File: src/rtl/uart_rx_frame.sv
// uart_rx_frame: parametrised UART receive engine.
// Two-flop input synchroniser, majority-of-three mid-bit sampling, start-bit
// glitch rejection, optional odd/even parity, one or two stop bits, and a
// valid/ready output stage with overrun reporting.
`timescale 1ns/1ps

module uart_rx_frame #(
  parameter int DATA_WIDTH   = 8,
  parameter int CLKS_PER_BIT = 868,
  parameter int PARITY       = 0,
  parameter int STOP_BITS    = 1
) (
  input  logic                  CLK100MHZ,
  input  logic                  reset,
  input  logic                  rx_en,
  input  logic                  RXD,
  output logic [DATA_WIDTH-1:0] data_out,
  output logic                  data_valid,
  input  logic                  data_ready,
  output logic                  parity_err,
  output logic                  frame_err,
  output logic                  overrun,
  output logic                  busy
);

  localparam int CNT_W = $clog2(CLKS_PER_BIT);
  localparam int IDX_W = $clog2(DATA_WIDTH);
  localparam int HALF  = CLKS_PER_BIT / 2;

  // Three sample points straddle the bit centre; the vote resolves on the last.
  localparam logic [CNT_W-1:0] SAMP_A   = CNT_W'(HALF - 1);
  localparam logic [CNT_W-1:0] SAMP_B   = CNT_W'(HALF);
  localparam logic [CNT_W-1:0] SAMP_C   = CNT_W'(HALF + 1);
  localparam logic [CNT_W-1:0] CNT_LAST = CNT_W'(CLKS_PER_BIT - 1);
  localparam logic [IDX_W-1:0] IDX_LAST = IDX_W'(DATA_WIDTH - 1);

  localparam logic PAR_EN    = (PARITY != 0) ? 1'b1 : 1'b0;
  localparam logic PAR_ODD   = (PARITY == 1) ? 1'b1 : 1'b0;
  localparam logic STOP_LAST = (STOP_BITS == 2) ? 1'b1 : 1'b0;

  typedef enum logic [2:0] {
    S_IDLE,
    S_START,
    S_DATA,
    S_PARITY,
    S_STOP
  } state_t;

  state_t                state;
  logic [CNT_W-1:0]      count;
  logic [IDX_W-1:0]      bit_idx;
  logic                  stop_idx;
  logic                  perr;
  logic                  ferr;

  logic                  rxd_p0;
  logic                  rxd_p1;
  logic                  samp_a;
  logic                  samp_b;
  logic [DATA_WIDTH-1:0] shreg;

  logic                  maj;
  logic                  at_mid;
  logic                  bit_end;

  // Majority of three samples; a single corrupted sample cannot flip a bit.
  function automatic logic maj3(input logic a, input logic b, input logic c);
    return (a & b) | (a & c) | (b & c);
  endfunction

  // Parity check: odd mode wants the XOR of data and parity bit to be 1,
  // even mode wants it to be 0. Returns 1 on mismatch.
  function automatic logic parity_bad(input logic [DATA_WIDTH-1:0] d,
                                      input logic                  p);
    return (^d) ^ p ^ PAR_ODD;
  endfunction

  // Sample-point decode and the majority vote using the live third sample.
  always_comb begin
    at_mid  = (count == SAMP_C);
    bit_end = (count == CNT_LAST);
    maj     = maj3(samp_a, samp_b, rxd_p1);
  end

  // --- stage p0/p1: two-flop synchroniser for the asynchronous serial line ---
  always_ff @(posedge CLK100MHZ or negedge reset) begin
    if (!reset) begin
      rxd_p0 <= 1'b1;
      rxd_p1 <= 1'b1;
    end else begin
      rxd_p0 <= RXD;
      rxd_p1 <= rxd_p0;
    end
  end

  // --- sampling: capture the first two votes and shift in resolved data bits ---
  always_ff @(posedge CLK100MHZ) begin
    if (count == SAMP_A) samp_a <= rxd_p1;
    if (count == SAMP_B) samp_b <= rxd_p1;
    if (rx_en && (state == S_DATA) && at_mid) shreg[bit_idx] <= maj;
  end

  // Frame FSM plus registered output stage (delivery, handshake, overrun).
  always_ff @(posedge CLK100MHZ or negedge reset) begin
    if (!reset) begin
      state      <= S_IDLE;
      count      <= '0;
      bit_idx    <= '0;
      stop_idx   <= 1'b0;
      perr       <= 1'b0;
      ferr       <= 1'b0;
      data_out   <= '0;
      data_valid <= 1'b0;
      parity_err <= 1'b0;
      frame_err  <= 1'b0;
      overrun    <= 1'b0;
      busy       <= 1'b0;
    end else begin
      overrun <= 1'b0;
      count   <= count + 1'b1;

      // Consumer handshake; a delivery below in the same cycle overrides it.
      if (data_valid && data_ready) data_valid <= 1'b0;

      if (!rx_en) begin
        // Disabling mid-frame discards the partial word only.
        state <= S_IDLE;
        count <= '0;
        busy  <= 1'b0;
      end else begin
        case (state)
          S_IDLE: begin
            count <= '0;
            if (!rxd_p1) begin
              state <= S_START;
              busy  <= 1'b1;
              perr  <= 1'b0;
              ferr  <= 1'b0;
            end
          end

          S_START: begin
            if (at_mid && maj) begin
              // Line back high at the bit centre: treat as a glitch.
              state <= S_IDLE;
              count <= '0;
              busy  <= 1'b0;
            end else if (bit_end) begin
              state   <= S_DATA;
              count   <= '0;
              bit_idx <= '0;
            end
          end

          S_DATA: begin
            if (bit_end) begin
              count <= '0;
              if (bit_idx == IDX_LAST) begin
                state    <= PAR_EN ? S_PARITY : S_STOP;
                stop_idx <= 1'b0;
              end else begin
                bit_idx <= bit_idx + 1'b1;
              end
            end
          end

          S_PARITY: begin
            if (at_mid) perr <= parity_bad(shreg, maj);
            if (bit_end) begin
              state    <= S_STOP;
              count    <= '0;
              stop_idx <= 1'b0;
            end
          end

          S_STOP: begin
            if (at_mid) begin
              if (!maj) ferr <= 1'b1;
              if (stop_idx == STOP_LAST) begin
                // Leave at the centre of the final stop bit so a following
                // start edge is caught even with a slightly fast transmitter.
                state <= S_IDLE;
                count <= '0;
                busy  <= 1'b0;
                if (!data_valid || data_ready) begin
                  data_out   <= shreg;
                  parity_err <= perr;
                  frame_err  <= ferr | ~maj;
                  data_valid <= 1'b1;
                end else begin
                  overrun <= 1'b1;
                end
              end
            end else if (bit_end) begin
              count    <= '0;
              stop_idx <= 1'b1;
            end
          end

          default: begin
            state <= S_IDLE;
            count <= '0;
            busy  <= 1'b0;
          end
        endcase
      end
    end
  end

endmodule

File: config.mk
export PLATFORM = asap7
export DESIGN_NAME = uart_rx_frame
export DESIGN_NICKNAME = d
export VERILOG_FILES = /design/src/rtl/uart_rx_frame.sv
export SDC_FILE = /design/constraint.sdc
export NUM_CORES = 1
export LEC_CHECK = 0
export BUFFER_PORTS_ARGS = -buffer_cell BUFx2_ASAP7_75t_R
export CAP_MARGIN = 20
export CORE_MARGIN = 0.75
export CORE_UTILIZATION = 32
export CORNER = BC
export DETAILED_ROUTE_END_ITERATION = 12
export GPL_TIMING_DRIVEN = 0
export SKIP_CTS_REPAIR_TIMING = 1
export SYNTH_ARGS = -nofsm -noshare
export SYNTH_HDL_FRONTEND = slang
export SYNTH_SLANG_ARGS = --single-unit
File: constraint.sdc
# times in ps, capacitances in fF
create_clock -name CLK100MHZ -period 450 [get_ports CLK100MHZ]
set_input_delay 0 -clock CLK100MHZ [delete_from_list [all_inputs] [get_ports CLK100MHZ]]
set_output_delay 0 -clock CLK100MHZ [all_outputs]
set_load 2 [all_outputs]
File: asap7_excerpts/config.mk
# Some lines of asap7/config.mk
# A value set with ?= is a default, which the design's own settings replace.
export DONT_USE_CELLS          = *x1p*_ASAP7* *xp*_ASAP7*
export DONT_USE_CELLS          += SDF* ICG*
export IO_PLACER_H             ?= M4
export IO_PLACER_V             ?= M5
export PLACE_DENSITY ?= 0.60
export MIN_ROUTING_LAYER       ?= M2
export MIN_CLK_ROUTING_LAYER   ?= M4
export MAX_ROUTING_LAYER       ?= M7
File: asap7_excerpts/tech.lef
# Some lines of asap7/lef/asap7_tech_1x_201209.lef
LAYER M2
  TYPE ROUTING ;
  DIRECTION HORIZONTAL ;
  WIDTH 0.018 ;
  PITCH 0.045 0.036 ;
END M2
LAYER M3
  TYPE ROUTING ;
  DIRECTION VERTICAL ;
  PITCH 0.036 ;
  WIDTH 0.018 ;
END M3
LAYER M4
  TYPE ROUTING ;
  DIRECTION HORIZONTAL ;
  PITCH 0.048 ;
  WIDTH 0.024 ;
END M4
LAYER M5
  TYPE ROUTING ;
  DIRECTION VERTICAL ;
  PITCH 0.048 ;
  WIDTH 0.024 ;
END M5
LAYER M6
  TYPE ROUTING ;
  DIRECTION HORIZONTAL ;
  PITCH 0.064 ;
  WIDTH 0.032 ;
END M6
LAYER M7
  TYPE ROUTING ;
  DIRECTION VERTICAL ;
  PITCH 0.064 ;
  WIDTH 0.032 ;
  TYPE ROUTING ;
  DIRECTION VERTICAL ;
END M7
# Some lines of asap7/lef/asap7sc7p5t_28_R_1x_220121a.lef
SITE asap7sc7p5t
  CLASS CORE ;
  SIZE 0.054 BY 0.270 ;
END asap7sc7p5t
File: asap7_excerpts/setRC.tcl
# Some lines of asap7/setRC.tcl
# kohm/um and fF/um, for estimates until the routed wires are extracted.
set_layer_rc -layer M2 -resistance 4.62311E-02 -capacitance 1.84542E-01
set_layer_rc -layer M3 -resistance 3.63251E-02 -capacitance 1.53955E-01
set_layer_rc -layer M4 -resistance 2.03083E-02 -capacitance 1.89434E-01
set_layer_rc -layer M5 -resistance 1.93005E-02 -capacitance 1.71593E-01
set_layer_rc -layer M6 -resistance 1.18619E-02 -capacitance 1.76146E-01
set_layer_rc -layer M7 -resistance 1.25311E-02 -capacitance 1.47030E-01
set_wire_rc -signal -resistance 3.23151E-02 -capacitance 1.73323E-01
set_wire_rc -clock -resistance 5.13971E-02 -capacitance 1.44549E-01
File: asap7_excerpts/cells.lib
/* Parts of the Liberty data used for synthesis and timing (excerpt, values as in the source).
   Cells: for some kinds of gate, the type with the most instances after synthesis of run 1. Some
   cells of the worst setup path after layout of run 1 are included. Some of that path's arcs have
   their delay table, with only the index points near the path's slews and loads. The other tables
   are samples, cut to their first index points. All files have the units and conditions of the
   first. Everything else is left out. */
/* asap7/lib/NLDM/asap7sc7p5t_AO_RVT_FF_nldm_211120.lib.gz */
library (asap7sc7p5t_AO_RVT_FF_nldm_211120) {
  delay_model : table_lookup;
  capacitive_load_unit (1,ff);
  leakage_power_unit : "1pW";
  time_unit : "1ps";
  voltage_unit : "1V";
  nom_temperature : 0;
  nom_voltage : 0.77;
  operating_conditions (PVT_0P77V_0C) {
    process : 1;
    temperature : 0;
    voltage : 0.77;
  }
  lu_table_template (delay_template_7x7_x1) {
    variable_1 : input_net_transition;
    variable_2 : total_output_net_capacitance;
  }
  cell (AOI21x1_ASAP7_75t_R) {
    area : 0.11664;
    pin (Y) {
      direction : output;
      function : "(!A1 * !B) + (!A2 * !B)";
      timing () {
        related_pin : "A2";
        timing_sense : negative_unate;
        timing_type : combinational;
        cell_rise (delay_template_7x7_x1) {
          index_1 ("10, 20");
          index_2 ("0.72, 1.44, 2.88");
          values ( \
            "8.77546, 10.6628, 14.3608", \
            "10.5845, 12.7651, 16.7629" \
          );
        }
      }
    }
    pin (A1) {
      direction : input;
      capacitance : 1.23979;
    }
    pin (A2) {
      direction : input;
      capacitance : 1.08977;
    }
    pin (B) {
      direction : input;
      capacitance : 1.24162;
    }
  }
}
/* asap7/lib/NLDM/asap7sc7p5t_INVBUF_RVT_FF_nldm_220122.lib.gz */
library (asap7sc7p5t_INVBUF_RVT_FF_nldm_211120) {
  lu_table_template (delay_template_7x7_x1) {
    variable_1 : input_net_transition;
    variable_2 : total_output_net_capacitance;
  }
  cell (BUFx6f_ASAP7_75t_R) {
    area : 0.1458;
    pin (Y) {
      direction : output;
      function : "A";
      timing () {
        related_pin : "A";
        timing_sense : positive_unate;
        timing_type : combinational;
        cell_fall (delay_template_7x7_x1) {
          index_1 ("5, 10, 20");
          index_2 ("5.76, 11.52");
          values ( \
            "13.293, 16.0337", \
            "14.9841, 17.745", \
            "18.0847, 20.795" \
          );
        }
      }
    }
    pin (A) {
      direction : input;
      capacitance : 1.33316;
    }
  }
  cell (INVx1_ASAP7_75t_R) {
    area : 0.04374;
    leakage_power () {
      value : 32.6162;
    }
    pin (Y) {
      direction : output;
      function : "!A";
    }
    pin (A) {
      direction : input;
      capacitance : 0.683716;
    }
  }
}
/* asap7/lib/NLDM/asap7sc7p5t_OA_RVT_FF_nldm_211120.lib.gz */
library (asap7sc7p5t_OA_RVT_FF_nldm_211120) {
  cell (OA21x2_ASAP7_75t_R) {
    area : 0.10206;
    leakage_power () {
      value : 118.393;
    }
    pin (Y) {
      direction : output;
      function : "(A1 * B) + (A2 * B)";
    }
    pin (A1) {
      direction : input;
      capacitance : 0.618357;
    }
    pin (A2) {
      direction : input;
      capacitance : 0.64849;
    }
    pin (B) {
      direction : input;
      capacitance : 0.636321;
    }
  }
}
/* asap7/lib/NLDM/asap7sc7p5t_SIMPLE_RVT_FF_nldm_211120.lib.gz */
library (asap7sc7p5t_SIMPLE_RVT_FF_nldm_250407) {
  lu_table_template (delay_template_7x7) {
    variable_1 : input_net_transition;
    variable_2 : total_output_net_capacitance;
  }
  cell (NAND2x1_ASAP7_75t_R) {
    area : 0.08748;
    cell_leakage_power : 73.0228;
    leakage_power () {
      value : 73.0228;
    }
    pin (Y) {
      direction : output;
      function : "(!A) + (!B)";
    }
    pin (A) {
      direction : input;
      capacitance : 1.07898;
    }
    pin (B) {
      direction : input;
      capacitance : 1.08055;
    }
  }
  cell (NAND2x2_ASAP7_75t_R) {
    area : 0.1458;
    pin (Y) {
      direction : output;
      function : "(!A) + (!B)";
      timing () {
        related_pin : "B";
        timing_sense : negative_unate;
        timing_type : combinational;
        cell_fall (delay_template_7x7) {
          index_1 ("40, 80");
          index_2 ("1.44, 2.88, 5.76");
          values ( \
            "9.16517, 12.4305, 17.5801", \
            "10.6479, 14.888, 21.7986" \
          );
        }
      }
    }
    pin (A) {
      direction : input;
      capacitance : 2.09909;
    }
    pin (B) {
      direction : input;
      capacitance : 2.22176;
    }
  }
  cell (OR3x1_ASAP7_75t_R) {
    area : 0.08748;
    pin (Y) {
      direction : output;
      function : "(A) + (B) + (C)";
      timing () {
        related_pin : "B";
        timing_sense : positive_unate;
        timing_type : combinational;
        cell_fall (delay_template_7x7) {
          index_1 ("5, 10, 20, 40");
          index_2 ("1.44, 2.88");
          values ( \
            "21.7814, 26.0397", \
            "22.8326, 27.0857", \
            "25.0305, 29.2927", \
            "28.6273, 33.0291" \
          );
        }
      }
    }
    pin (A) {
      direction : input;
      capacitance : 0.653695;
    }
    pin (B) {
      direction : input;
      capacitance : 0.613187;
    }
    pin (C) {
      direction : input;
      capacitance : 0.646268;
    }
  }
  cell (OR5x1_ASAP7_75t_R) {
    area : 0.11664;
    pin (Y) {
      direction : output;
      function : "(A) + (B) + (C) + (D) + (E)";
      timing () {
        related_pin : "E";
        timing_sense : positive_unate;
        timing_type : combinational;
        cell_fall (delay_template_7x7) {
          index_1 ("5, 10, 20");
          index_2 ("0.72, 1.44");
          values ( \
            "31.5083, 34.6834", \
            "32.3439, 35.5111", \
            "33.7983, 36.968" \
          );
        }
      }
    }
    pin (A) {
      direction : input;
      capacitance : 0.56734;
    }
    pin (B) {
      direction : input;
      capacitance : 0.522478;
    }
    pin (C) {
      direction : input;
      capacitance : 0.520474;
    }
    pin (D) {
      direction : input;
      capacitance : 0.52088;
    }
    pin (E) {
      direction : input;
      capacitance : 0.561649;
    }
  }
}
/* asap7/lib/NLDM/asap7sc7p5t_SEQ_RVT_FF_nldm_220123.lib */
library (asap7sc7p5t_SEQ_RVT_FF_nldm_220123) {
  lu_table_template (delay_template_7x7) {
    variable_1 : input_net_transition;
    variable_2 : total_output_net_capacitance;
  }
  power_lut_template (passive_power_template_7x1) {
    variable_1 : input_transition_time;
  }
  cell (DFFASRHQNx1_ASAP7_75t_R) {
    area : 0.37908;
    leakage_power () {
      value : 190.671;
    }
    pin (QN) {
      direction : output;
      function : "IQN";
      timing () {
        related_pin : "CLK";
        timing_sense : non_unate;
        timing_type : rising_edge;
        cell_rise (delay_template_7x7) {
          index_1 ("10, 20, 40, 80");
          index_2 ("1.44, 2.88, 5.76, 11.52");
          values ( \
            "42.001, 47.8334, 57.5094, 74.0094", \
            "44.7092, 50.5411, 60.2201, 76.7139", \
            "48.6359, 54.4694, 64.1477, 80.6348", \
            "53.786, 59.6159, 69.2883, 85.7843" \
          );
        }
      }
    }
    pin (CLK) {
      direction : input;
      capacitance : 0.503152;
      internal_power () {
        when : "(!D * !RESETN * !SETN * !QN)";
        rise_power (passive_power_template_7x1) {
          index_1 ("5, 10, 20");
          values ( \
            "0.3345, 0.32966, 0.324972" \
          );
        }
      }
    }
    pin (D) {
      direction : input;
      capacitance : 0.623429;
    }
    pin (RESETN) {
      direction : input;
      capacitance : 0.802909;
    }
    pin (SETN) {
      direction : input;
      capacitance : 1.16446;
    }
    ff (IQN,IQNN) {
      clear : "!SETN";
      clocked_on : "CLK";
      next_state : "!D";
      preset : "!RESETN";
    }
  }
}
==> The excerpt's cells in the synthesized netlist of run 1 <==
{ "synth_cell_usage": {"columns": ["cell", "count", "area_um2"], "rows": [
  ["DFFASRHQNx1", 34, 12.889],
  ["INVx1", 29, 1.268],
  ["NAND2x1", 28, 2.449],
  ["OA21x2", 24, 2.449],
  ["OR5x1", 10, 1.166],
  ["BUFx6f", 5, 0.729],
  ["OR3x1", 5, 0.437],
  ["AOI21x1", 3, 0.350],
  ["NAND2x2", 1, 0.146],
  ["other types (28)", 112, 13.938],
  ["all cells", 251, 35.823]
]} }

==> Worst setup path after layout of run 1, arc by arc <==
Loads are pin plus wire capacitance. Wire resistance can move a delay away from a plain table lookup.
{ "layout_launch": {"path_type": "register to register", "launch_clk_at_ps": 40.2} }
{ "layout_path_arcs": {"columns": ["cell", "arc", "edges", "wire_delay_in_ps", "input_slew_ps", "fanout", "load_fF", "cell_delay_ps", "out_arrival_ps"], "rows": [
  ["DFFASRHQNx1", "CLK to QN", "rise to rise", 0.0, 29.3, 4, 5.43, 60.7, 100.9],
  ["NAND2x2", "B to Y", "rise to fall", 0.5, 43.2, 5, 3.83, 14.3, 115.7],
  ["OR4x1", "D to Y", "fall to fall", 0.3, 19.6, 1, 1.48, 30.7, 146.6],
  ["BUFx6f", "A to Y", "fall to fall", 0.1, 14.6, 9, 9.35, 17.4, 164.2],
  ["OR3x1", "B to Y", "fall to fall", 1.7, 13.6, 2, 2.03, 25.2, 191.1],
  ["AO21x2", "A2 to Y", "fall to fall", 0.3, 15.5, 4, 3.53, 23.0, 214.3],
  ["OR5x1", "E to Y", "fall to fall", 0.4, 13.9, 1, 1.15, 34.8, 249.5],
  ["AOI21x1", "A2 to Y", "fall to rise", 0.1, 13.9, 1, 0.99, 10.2, 259.7]
]} }
{ "layout_path_end": {"t_arrival_ps": 259.9, "required_ps": 477.3, "path_slack_ps": 217.4} }

==> results, run 1 <==
- By area the synthesized netlist is led by DFFASRHQNx1_ASAP7_75t_R, DFFHQNx1_ASAP7_75t_R, NAND2x1_ASAP7_75t_R, OA21x2_ASAP7_75t_R, XNOR2x2_ASAP7_75t_R.
- The die is 12.1 um wide.
- The post-synth design cell area is 35.8 um^2.
- The synthesis-to-layout area growth is 20.5%.
- Sorting the synthesized cells by how often they occur yields DFFASRHQNx1_ASAP7_75t_R, INVx1_ASAP7_75t_R, NAND2x1_ASAP7_75t_R.
- The number of port buffers is 17.
- The average cell area after synthesis is 0.143 um^2.
- The portion of the clock cycle consumed by the worst path in the final layout is 0.517.
- The final layout contains routed wiring with a total length of 584 um.
- After detailed routing, the number of remaining DRC violations is 0.
- The most used standard cell by instance count after synthesis is DFFASRHQNx1_ASAP7_75t_R.
- The average routed wire per standard cell is 1.46 um.
- TritonCTS built the clock tree.
- The die covers 146 um^2.
- The max-slew headroom at the worst pin is 0.639.
- The repair_antennas step left the layout with diodes totalling 0.
- The placed cell area is 40.7 um^2.
- Summing all non-filler instances in the final layout gives an area of 43.2 um^2.
- In this run the core area contains 38 standard-cell rows.
- The layout has 529 filler cells.
- The class of the tightest hold or removal check is in2reg.
- The H-tree generated during clock tree synthesis spans 2 levels.
- The effective utilization at floorplan is 0.332.
- The final hold violation count is 0.
- The final max-slew violation count is 0.
- The critical path goes through NAND2x2, OR4x1, BUFx6f, OR3x1, AO21x2, OR5x1, AOI21x1.
- The most used flip-flop cell after synthesis is DFFASRHQNx1_ASAP7_75t_R.
- The largest net degree at the start of global routing is 35.
- The share of the synthesized area in the top cell type is 0.360.
- The run finished with clean final reports.
- The required time of the worst setup path is 477 ps.
- The number of instances in the synthesized netlist is 251.
- Subtracting the final worst setup slack from the clock period gives 233 ps.
- After detailed routing, the number of vias per cell comes to 6.00.
- After synthesis the netlist holds a flip-flop and latch count of 44.
- The pin slew with the least headroom to its limit is 115 ps.
- The largest single stage delay on the critical path is 61 ps.
- The clock-pin slew on the worst setup and hold paths is 29 ps.
- The capturing element type of the critical path is a register.
- The critical path is of the reg2reg type.
- The top fanout value on the critical path is 9.
- The signal arrival time at the worst endpoint is 260 ps.
- For this run, the top clock speed supported by timing is 4300 MHz.
- The master of the slowest instance on the critical path is DFFASRHQNx1_ASAP7_75t_R.
- The first global-routing pass estimated 991 um of wire.
- The setup skew after layout is 4.11 ps.
- 18 I/O pins were placed.
- In the final design database the tool counted 328 nets.
- Summed over all nets, the half-perimeter wirelength after detailed placement is 431 um.
- The region available for standard cell placement spans 108 um^2.
- The first detailed-routing pass ran for 3 iterations.
- The clock latency on the worst-skew pair is 41 ps.
- The number of different library cells used by synthesis comes to 37.
- For this run, the number of Yosys warnings is 1.
- The sink count of the clock tree is 44.
- In the final layout, the share of cells above drive strength 1 is 0.358.
- The total congestion overflow after global routing is 0.
- The number of maximum-capacitance constraint violations is 0.
- The share of the Yosys chip area taken by registers is 0.441.
- The kind of start point of the critical path is a register.
- At the end of the flow the core is filled with cells to 0.400.
- The tree is rooted in a BUFx2_ASAP7_75t_R.
- For this design the ratio of total power to cell area is 6820 mW/mm^2.
- The total of endpoints with negative setup slack in the final report is 0.
- The largest area contributor in the synthesized netlist is DFFASRHQNx1_ASAP7_75t_R.
- Setup repair after global routing left no endpoint under its margin.
- TritonCTS created 5 clock buffers.
- Hold timing on the final database bottoms out at a slack of 2.77 ps.
- The final total negative setup slack is 0 ps.
- The overall track demand over capacity in global routing is 0.0501.
- The congestion estimate from routability-driven global placement came to 0.553.
- The peak supply drop is 3080 uV.
- The final route contains 2399 vias.
- The die span in y is 12.1 um.
- The antenna violation net count after detailed routing is 0.
- The number of buffers on the longest clock path is 2.
- The leakage power is 24.8 nW.
- The via count of the first global-routing pass is 2171.
- The share of synthesized flip-flops with an asynchronous set or reset is 0.773.
- The DRC marker count from the first detailed-route iteration is 59.
## area by class of cell
cell class / instances / area [um^2] / share of cell area
clock buffer: 8 / 1.36 / 0.0314
tie: 34 / 1.49 / 0.0344
timing repair buffer: 32 / 2.33 / 0.0540
multi-input combinational: 164 / 17.2 / 0.399
sequential: 44 / 15.8 / 0.366
buffer: 9 / 1.22 / 0.0284
tap: 76 / 2.22 / 0.0513
inverter: 33 / 1.52 / 0.0351
## cells in the final DEF, fill, tap and decap left out
master	netlist	layout
OAI21x1_ASAP7_75t_R	5	5
TIEHIx1_ASAP7_75t_R	1	34
XNOR2x2_ASAP7_75t_R	9	9
OR5x1_ASAP7_75t_R	10	10
OA211x2_ASAP7_75t_R	2	2
OR3x2_ASAP7_75t_R	2	2
NOR2x2_ASAP7_75t_R	2	2
OR4x1_ASAP7_75t_R	12	12
INVx3_ASAP7_75t_R	1	1
DFFHQNx1_ASAP7_75t_R	10	10
INVx2_ASAP7_75t_R	3	3
BUFx2_ASAP7_75t_R	2	39
AOI22x1_ASAP7_75t_R	1	1
AOI21x1_ASAP7_75t_R	3	3
BUFx12f_ASAP7_75t_R	1	1
BUFx24_ASAP7_75t_R	0	2
AND4x1_ASAP7_75t_R	8	8
OA31x2_ASAP7_75t_R	1	1
AND3x2_ASAP7_75t_R	1	1
BUFx4f_ASAP7_75t_R	0	1
AND2x2_ASAP7_75t_R	10	10
NOR2x1_ASAP7_75t_R	6	6
INVx1_ASAP7_75t_R	29	29
BUFx3_ASAP7_75t_R	1	1
AND3x1_ASAP7_75t_R	8	8
OAI22x1_ASAP7_75t_R	1	1
OR4x2_ASAP7_75t_R	1	1
AND5x1_ASAP7_75t_R	2	2
AO21x1_ASAP7_75t_R	9	9
OR2x2_ASAP7_75t_R	6	6
OA21x2_ASAP7_75t_R	24	24
NAND2x1_ASAP7_75t_R	28	28
XOR2x2_ASAP7_75t_R	3	3
OR3x1_ASAP7_75t_R	5	5
NAND2x2_ASAP7_75t_R	1	1
NOR3x1_ASAP7_75t_R	3	3
AO21x2_ASAP7_75t_R	1	1
DFFASRHQNx1_ASAP7_75t_R	34	34
BUFx6f_ASAP7_75t_R	5	5
## routing by layer
layer  vias up  track usage  wire length (um)  share of wire
M7           -            0                 0              0
M6           0            0                 0              0
M5           0       0.0101                 6          0.010
M4          11       0.0143                40          0.068
M3          87        0.105               288           0.49
M2        1333        0.115               248           0.42
M1         968            -                 -              -
## final timing paths
path	from	end	slack, ps	cells past startpoint
max	count[2]	state[2]	217	7
min	RXD	rxd_p0	3	5
max reg2reg	count[2]	state[2]	217	7
min reg2reg	rxd_p0	rxd_p1	32	1
max in group asynchronous	reset	bit_idx[0]	389	6
min in group asynchronous	reset	rxd_p0	7	6
## critical path, delay by kind of cell (launching register included)
family                 cells  cell delay (ps)
DFF                        1               61
buffers and inverters      1               17
and+or+nand+nor            4              105
AOI/OAI and AO/OA          2               33
## report_power, final
group | leakage (nW) | switching [mW] | internal, mW
registers | 4.82 | 0.00473 | 0.111
clock network | 1.22 | 0.0509 | 0.0796
logic | 18.8 | 0.0258 | 0.0224
## registers in the layout, summed over array words and instances, names as in the netlist, 3 cells and up
signal,flops
data_out,8
count,10
state,3
bit_idx,3
shreg,8
## per-stage QoR
stage	power [mW]	setup slack [ps]	std cells
floorplan	0.157	232	284
global placement	0.165	224	377
detailed placement	0.165	223	377
CTS	0.294	218	385
global route	0.304	212	400
finish	0.294	217	400
## cell families (layout without fill, tap and decap cells)
group,Yosys count,in the layout,share of synthesized area
AND/OR/NAND/NOR,105,105,0.287
AO/OA/AOI/OAI,47,47,0.140
flip-flops,44,44,0.441
buffers and inverters,42,82,0.0765
XOR/XNOR,12,12,0.0537
other,1,34,0.00122
(Power assumes the default switching activity.)
==> inputs of run 2 (changes only) <==
clock period = 220 ps   (was 450 ps; I/O delays follow)
==> run 2 against run 1 <==
Count of clock-buffer cells in the layout is the same. The run now ends with setup timing unresolved. Clock power increased by 110%. Via count up 3.3%. Sequential power rose by 100%. Combinational power is 140% higher. Sequential share of layout area decreased by 2.1 points. Wire length up 6.5%. Critical path type unchanged. Core utilization is 2.4 points higher. Critical path depth stayed put. Flip-flop and latch count is the same. Register-to-register slack lost 220 ps. Worst hold slack is essentially flat.
==> results, run 2 (synthesized netlist as in run 1, its figures left out) <==
- The power density over cell area came to 13500 mW/mm^2 (was 6820 mW/mm^2).
- The number of maximum-capacitance constraint violations is 0 (unchanged).
- The via count of the first global-routing pass is 2171 (unchanged).
- The source of the critical timing path is count[3] (was count[2]).
- The sum of buffers and inverters on the critical path is 1 (unchanged).
- The filler-free cell count of the finished design came to 424 (was 400).
- The post-route worst setup slack came to -0.462 ps (was 217 ps).
- The placeable core region is 108 um^2 (unchanged).
- The die footprint was 146 um^2 (unchanged).
- The total of endpoints with negative setup slack in the final report is 1 (was 0).
- The synthesis-to-layout area growth is 27.7% (was 20.5%).
- The number of optimization iterations in the first detailed-route pass was 2 (was 3).
- The master of the slowest instance on the critical path is DFFASRHQNx1_ASAP7_75t_R (unchanged).
- The CTS tree is done (unchanged).
- The setup skew after layout is 4.50 ps (was 4.11 ps).
- The final total negative setup slack came to -0.462 ps (was 0 ps).
- The register containing the most flip-flops in the final layout is count (unchanged).
- The worst reg-to-reg setup slack is -0.5 ps (was 217 ps).
- The kind of critical path is reg2reg (unchanged).
- The signal arrival time at the worst endpoint is 248 ps (was 260 ps).
- Registers with the highest flip-flop counts: count x10, data_out x8, shreg x8 (unchanged).
- The detailed placement HPWL is 431 um (unchanged).
- The fraction of layout instances using a drive strength above 1 is 0.414 (was 0.358).
- The launch point of the worst hold path is RXD (unchanged).
- The final core area utilization was 0.423 (was 0.400).
- The final weighted congestion in routability-driven placement is 0.553 (unchanged).
- The die span in y is 12.1 um (unchanged).
- The placement-stage worst setup slack is -6.96 ps (was 223 ps).
- The longest individual stage delay on the worst path came to 57 ps (was 61 ps).
- RSZ-0062 raised after global routing: yes (was no).
- The average routed wire per standard cell is 1.47 um (was 1.46 um).
- The final hold violation count is 0 (unchanged).
- The checks that failed: setup timing.
- The number of buffers on the longest clock path was 2 (unchanged).
- The DRC marker count from the first detailed-route iteration was 45 (was 59).
- The antenna violation net count after detailed routing came to 0 (unchanged).
- The number of inserted diodes is 0 (unchanged).
- Run status: finished, violations left (was finished, final reports clean).
- The launch instance of the worst register-to-register path is count[3] (was count[2]).
- The top fanout value on the critical path is 5 (was 9).
- The per-cell via count in the routed design came to 5.84 (was 6.00).
- The pin slew with the least headroom to its limit was 104 ps (was 115 ps).
- The post-placement cell count came to 377 (unchanged).
- The residual DRC count is 0 (unchanged).
- The total congestion overflow after global routing is 0 (unchanged).
- The combined area of the multi-input logic cells came to 17.6 um^2 (was 17.2 um^2).
- The largest net degree at the start of global routing is 35 (unchanged).
- The vias after detailed routing is 2477 (was 2399).
- The number of placement rows came to 38 (unchanged).
- The most frequent standard cell in the layout excluding fill and tap cells was BUFx2_ASAP7_75t_R (unchanged).
- The reg-to-reg endpoint is state[2] (unchanged).
- The leakage power was 28.4 nW (was 24.8 nW).
- The clock-pin slew on the worst setup and hold paths is 29 ps (about the same).
- The count of H-tree levels built during CTS is 2 (unchanged).
- The kind of start point of the critical path is a register (unchanged).
- The number of port buffers came to 17 (unchanged).
- Most frequent cells in the layout: BUFx2_ASAP7_75t_R, DFFASRHQNx1_ASAP7_75t_R, TIEHIx1_ASAP7_75t_R, INVx1_ASAP7_75t_R, NAND2x1_ASAP7_75t_R (unchanged).
- The total clock buffers created by CTS was 5 (unchanged).
- The die boundary width was 12.1 um (unchanged).
- The flip-flop count of the largest register, all copies and words added is 10 (unchanged).
- The portion of the clock cycle consumed by the worst path in the final layout is 1.00 (was 0.517).
- The worst hold endpoint is rxd_p0 (unchanged).
- The final period demand of the worst path is 220 ps (was 233 ps).
- The clock tree root buffer cell is BUFx2_ASAP7_75t_R (unchanged).
- The wire length of the first global-routing pass is 991 um (unchanged).
- The capturing element type of the critical path is a register (unchanged).
- The final max-slew violation count is 0 (unchanged).
- The depth of the most critical reg-to-reg path is 7 (unchanged).
- The max-slew headroom at the worst pin was 0.674 (was 0.639).
- The class of the tightest hold or removal check is in2reg (unchanged).
- The post-route worst hold slack is 2.80 ps (was 2.77 ps).
- The peak supply drop was 6310 uV (was 3080 uV).
- The effective utilization at floorplan was 0.332 (unchanged).
- The count of fill cells added during filler insertion is 543 (was 529).
- The layout net count is 352 (was 328).
- The top achievable clock speed is 4540 MHz (was 4300 MHz).
- The sequential cell area was 15.8 um^2 (unchanged).
- Cells along the critical path: NAND2x2, OR4x1, BUFx6f, OR4x2, AND3x1, OR5x1, AOI21x1 (was NAND2x2, OR4x1, BUFx6f, OR3x1, AO21x2, OR5x1, AOI21x1).
- The detailed-route wire length is 622 um (was 584 um).
- The required time of the worst setup path came to 247 ps (was 477 ps).
- The overall track demand over capacity in global routing is 0.0501 (unchanged).
- The number of ports placed on the die boundary is 18 (unchanged).
- The sink count of the clock tree was 44 (unchanged).
- The clock latency on the worst-skew pair is 42 ps (was 41 ps).
- The gate family responsible for the most delay along the worst path is simple AND/OR/NAND/NOR gates (unchanged).
- The number of stages on the worst hold path is 5 (unchanged).
[run 2: cell count changes in the layout (fill, tap and decap cells not counted), sizes merged]
cell,before,now
BUF,49,73
[run 2: cell type report]
type / count / share of cell area
tap: 76 / 0.0484
inverter: 33 / 0.0331
multi-input combinational: 164 / 0.384
tie: 34 / 0.0325
clock buffer: 8 / 0.0296
sequential: 44 / 0.345
timing repair buffer: 56 / 0.100
buffer: 9 / 0.0268
[run 2: power breakdown]
group / switching [mW] / leakage (nW) / internal, mW
registers: 0.00928 / 4.82 / 0.227
clock network: 0.104 / 1.22 / 0.163
logic: 0.0585 / 22.4 / 0.0558
total: 0.172 / 28.4 / 0.446
[run 2: tightest hold or removal path: stages]
cell               delay [ps]
BUFx2_ASAP7_75t_R          10
BUFx2_ASAP7_75t_R          12
BUFx2_ASAP7_75t_R          12
BUFx2_ASAP7_75t_R          12
BUFx2_ASAP7_75t_R          12
[run 2: how the worst max path moves through the flow]
stage | cells past startpoint | slack [ps] | end
after floorplan | 7 | 2 | state[2]
after global placement | 8 | -6 | data_out[0]
after detailed placement | 8 | -7 | data_out[0]
after CTS | 7 | -12 | state[2]
after global routing | 7 | -5 | state[2]
final | 7 | -0.5 | state[2]
[run 2: metal layers]
| layer | vias to the layer above | wire length [um] | GRT usage |
|---|---|---|---|
| M1 | 1015 | - | - |
| M5 | 0 | 6 | 0.0101 |
| M4 | 13 | 38 | 0.0143 |
| M3 | 79 | 317 | 0.105 |
| M6 | 0 | 0 | 0 |
| M7 | - | 0 | 0 |
| M2 | 1370 | 258 | 0.115 |
[run 2: through the flow]
step / instance area [um^2] / total power, mW
floorplan: 37.3 / 0.321
global placement: 40.7 / 0.338
detailed placement: 40.7 / 0.338
CTS: 42.1 / 0.601
global route: 45.8 / 0.637
finish: 45.8 / 0.618
==> inputs of run 3 (changes only) <==
CORE_UTILIZATION = 40   (was 32)
==> run 3 against run 2 <==
The flow now finishes without violations. Design area decreased by 1.1%. Combinational power decreased by 4%. Sequential share of layout area increased by 0.40 points. Register-to-register slack improved by 2 ps. Via count increased by 3.2%. First-iteration DRC count decreased by 22%. Critical path type unchanged. Largest cell class unchanged. Highest routed layer unchanged.
==> results, run 3 (synthesized netlist as in run 1, its figures left out) <==
- Run status: finished, final reports clean (was finished, violations left).
- The flip-flop count of the largest register, all copies and words added is 10 (unchanged).
- The count of H-tree levels built during CTS was 2 (unchanged).
- The required time of the worst setup path is 259 ps (was 247 ps).
- The final max-slew violation count came to 0 (unchanged).
- The max-slew headroom at the worst pin is 0.643 (was 0.674).
- The number of inserted diodes is 0 (unchanged).
- The detailed placement HPWL was 426 um (was 431 um).
- The total of endpoints with negative setup slack in the final report is 0 (was 1).
- The longest individual stage delay on the worst path is 56 ps (was 57 ps).
- The clock-pin slew on the worst setup and hold paths was 28 ps (was 29 ps).
- The gate family responsible for the most delay along the worst path was simple AND/OR/NAND/NOR gates (unchanged).
- The vias after detailed routing is 2556 (was 2477).
- The total congestion overflow after global routing was 0 (unchanged).
- The pin slew with the least headroom to its limit was 114 ps (was 104 ps).
- The placeable core region is 86.8 um^2 (was 108 um^2).
- The average routed wire per standard cell came to 1.46 um (was 1.47 um).
- The kind of start point of the critical path is a register (unchanged).
- The register containing the most flip-flops in the final layout was count (unchanged).
- The clock latency on the worst-skew pair is 41 ps (was 42 ps).
- The largest net degree at the start of global routing came to 35 (unchanged).
- The per-cell via count in the routed design was 6.04 (was 5.84).
- Registers with the highest flip-flop counts: count x10, data_out x8, shreg x8 (unchanged).
- The die footprint was 120 um^2 (was 146 um^2).
- The effective utilization at floorplan came to 0.413 (was 0.332).
- The CTS tree is done (unchanged).
- The DRC marker count from the first detailed-route iteration is 35 (was 45).
- The leakage power is 28.3 nW (was 28.4 nW).
- The fraction of layout instances using a drive strength above 1 is 0.420 (was 0.414).
- The cell area after layout was 45.2 um^2 (was 45.8 um^2).
- The die span in y came to 11.0 um (was 12.1 um).
- The placement-stage worst setup slack is -7.61 ps (was -6.96 ps).
- The antenna violation net count after detailed routing is 0 (unchanged).
- RSZ-0062 raised after global routing: yes (unchanged).
- The most frequent standard cell in the layout excluding fill and tap cells is BUFx2_ASAP7_75t_R (unchanged).
- The number of port buffers came to 17 (unchanged).
- The number of optimization iterations in the first detailed-route pass was 4 (was 2).
- The worst reg-to-reg setup slack is 2 ps (was -0.5 ps).
- The power density over cell area was 11500 mW/mm^2 (was 13500 mW/mm^2).
- The capturing element type of the critical path is a register (unchanged).
- The top fanout value on the critical path is 4 (was 5).
- Most frequent cells in the layout: BUFx2_ASAP7_75t_R, DFFASRHQNx1_ASAP7_75t_R, TIEHIx1_ASAP7_75t_R, BUFx3_ASAP7_75t_R, INVx1_ASAP7_75t_R (was BUFx2_ASAP7_75t_R, DFFASRHQNx1_ASAP7_75t_R, TIEHIx1_ASAP7_75t_R, INVx1_ASAP7_75t_R, NAND2x1_ASAP7_75t_R).
- The overall track demand over capacity in global routing is 0.0610 (was 0.0501).
- Cells along the critical path: BUFx3, OR4x1, OR2x2, OR4x1, BUFx3, OR3x1, AND4x1 (was NAND2x2, OR4x1, BUFx6f, OR4x2, AND3x1, OR5x1, AOI21x1).
- The clock tree root buffer cell was BUFx2_ASAP7_75t_R (unchanged).
- The total clock buffers created by CTS is 5 (unchanged).
- The synthesis-to-layout area growth is 26.3% (was 27.7%).
- The post-route worst setup slack came to 2.00 ps (was -0.462 ps).
- The placed cell area is 40.5 um^2 (was 40.7 um^2).
- The residual DRC count is 0 (unchanged).
- The sink count of the clock tree came to 44 (unchanged).
- The wire length of the first global-routing pass came to 965 um (was 991 um).
- The top achievable clock speed was 4590 MHz (was 4540 MHz).
- The final hold violation count is 0 (unchanged).
- The detailed-route wire length is 619 um (was 622 um).
- The die boundary width was 11.0 um (was 12.1 um).
- The master of the slowest instance on the critical path is DFFASRHQNx1_ASAP7_75t_R (unchanged).
- The setup skew after layout is 4.08 ps (was 4.50 ps).
- The sum of buffers and inverters on the critical path was 2 (was 1).
- The via count of the first global-routing pass came to 2118 (was 2171).
- The final period demand of the worst path is 218 ps (was 220 ps).
- The final total negative setup slack was 0 ps (was -0.462 ps).
- The final core area utilization is 0.521 (was 0.423).
- The number of maximum-capacitance constraint violations came to 0 (unchanged).
- The portion of the clock cycle consumed by the worst path in the final layout is 0.991 (was 1.00).
- The signal arrival time at the worst endpoint is 257 ps (was 248 ps).
- The kind of critical path is reg2reg (unchanged).
- The layout net count was 359 (was 352).
- The class of the tightest hold or removal check was in2reg (unchanged).
- The number of ports placed on the die boundary is 18 (unchanged).
- The final weighted congestion in routability-driven placement is 0.556 (was 0.553).
- The number of buffers on the longest clock path is 2 (unchanged).
- The peak supply drop was 4420 uV (was 6310 uV).
- The overall power came to 521 uW (was 618 uW).
- The number of placement rows is 34 (was 38).
## run 3: stage by stage
step                std cells  hold slack, ps
floorplan                 284           -25.8
detailed placement        369            1.18
global route              423            2.50
CTS                       377           -45.0
finish                    423            4.11
global placement          369            1.11
## run 3: per-layer routing
layer	GRT usage	vias to the layer above	wire length, um	share of wire
M7	0	-	0	0
M6	0	0	0	0
M5	0.0163	0	10	0.016
M4	0.0170	14	41	0.066
M3	0.125	100	314	0.51
M2	0.138	1413	253	0.41
M1	-	1029	-	-
## run 3: path summary, 6_finish.rpt
check,from,to,cells past startpoint
setup / recovery,count[2],count[9],7
hold / removal,RXD,rxd_p0,5
setup reg to reg,count[2],count[9],7
hold reg to reg,rxd_p0,rxd_p1,1
max in group asynchronous,reset,count[1],6
min in group asynchronous,reset,rxd_p0,6
## run 3: power by group
group	switching, mW	leakage, nW	internal [mW]
Sequential	0.00972	4.82	0.227
Combinational	0.0578	22.9	0.0517
Clock	0.0996	0.571	0.0751
Total	0.167	28.3	0.354
## run 3: cell type report
class                           count  area [um^2]
Tap cell                           68         1.98
Fill cell                         457         41.5
Timing Repair Buffer               64         5.16
Tie cell                           34         1.49
Buffer                              8        0.962
Sequential cell                    44         15.8
Clock buffer                        7        0.700
Clock inverter                      1       0.0729
Multi-Input combinational cell    164         17.5
Inverter                           33         1.52
## run 3: tightest hold or removal path, stage by stage
cell and delay [ps]:
BUFx2_ASAP7_75t_R 11, BUFx2_ASAP7_75t_R 12, BUFx2_ASAP7_75t_R 12, BUFx2_ASAP7_75t_R 12, BUFx2_ASAP7_75t_R 12
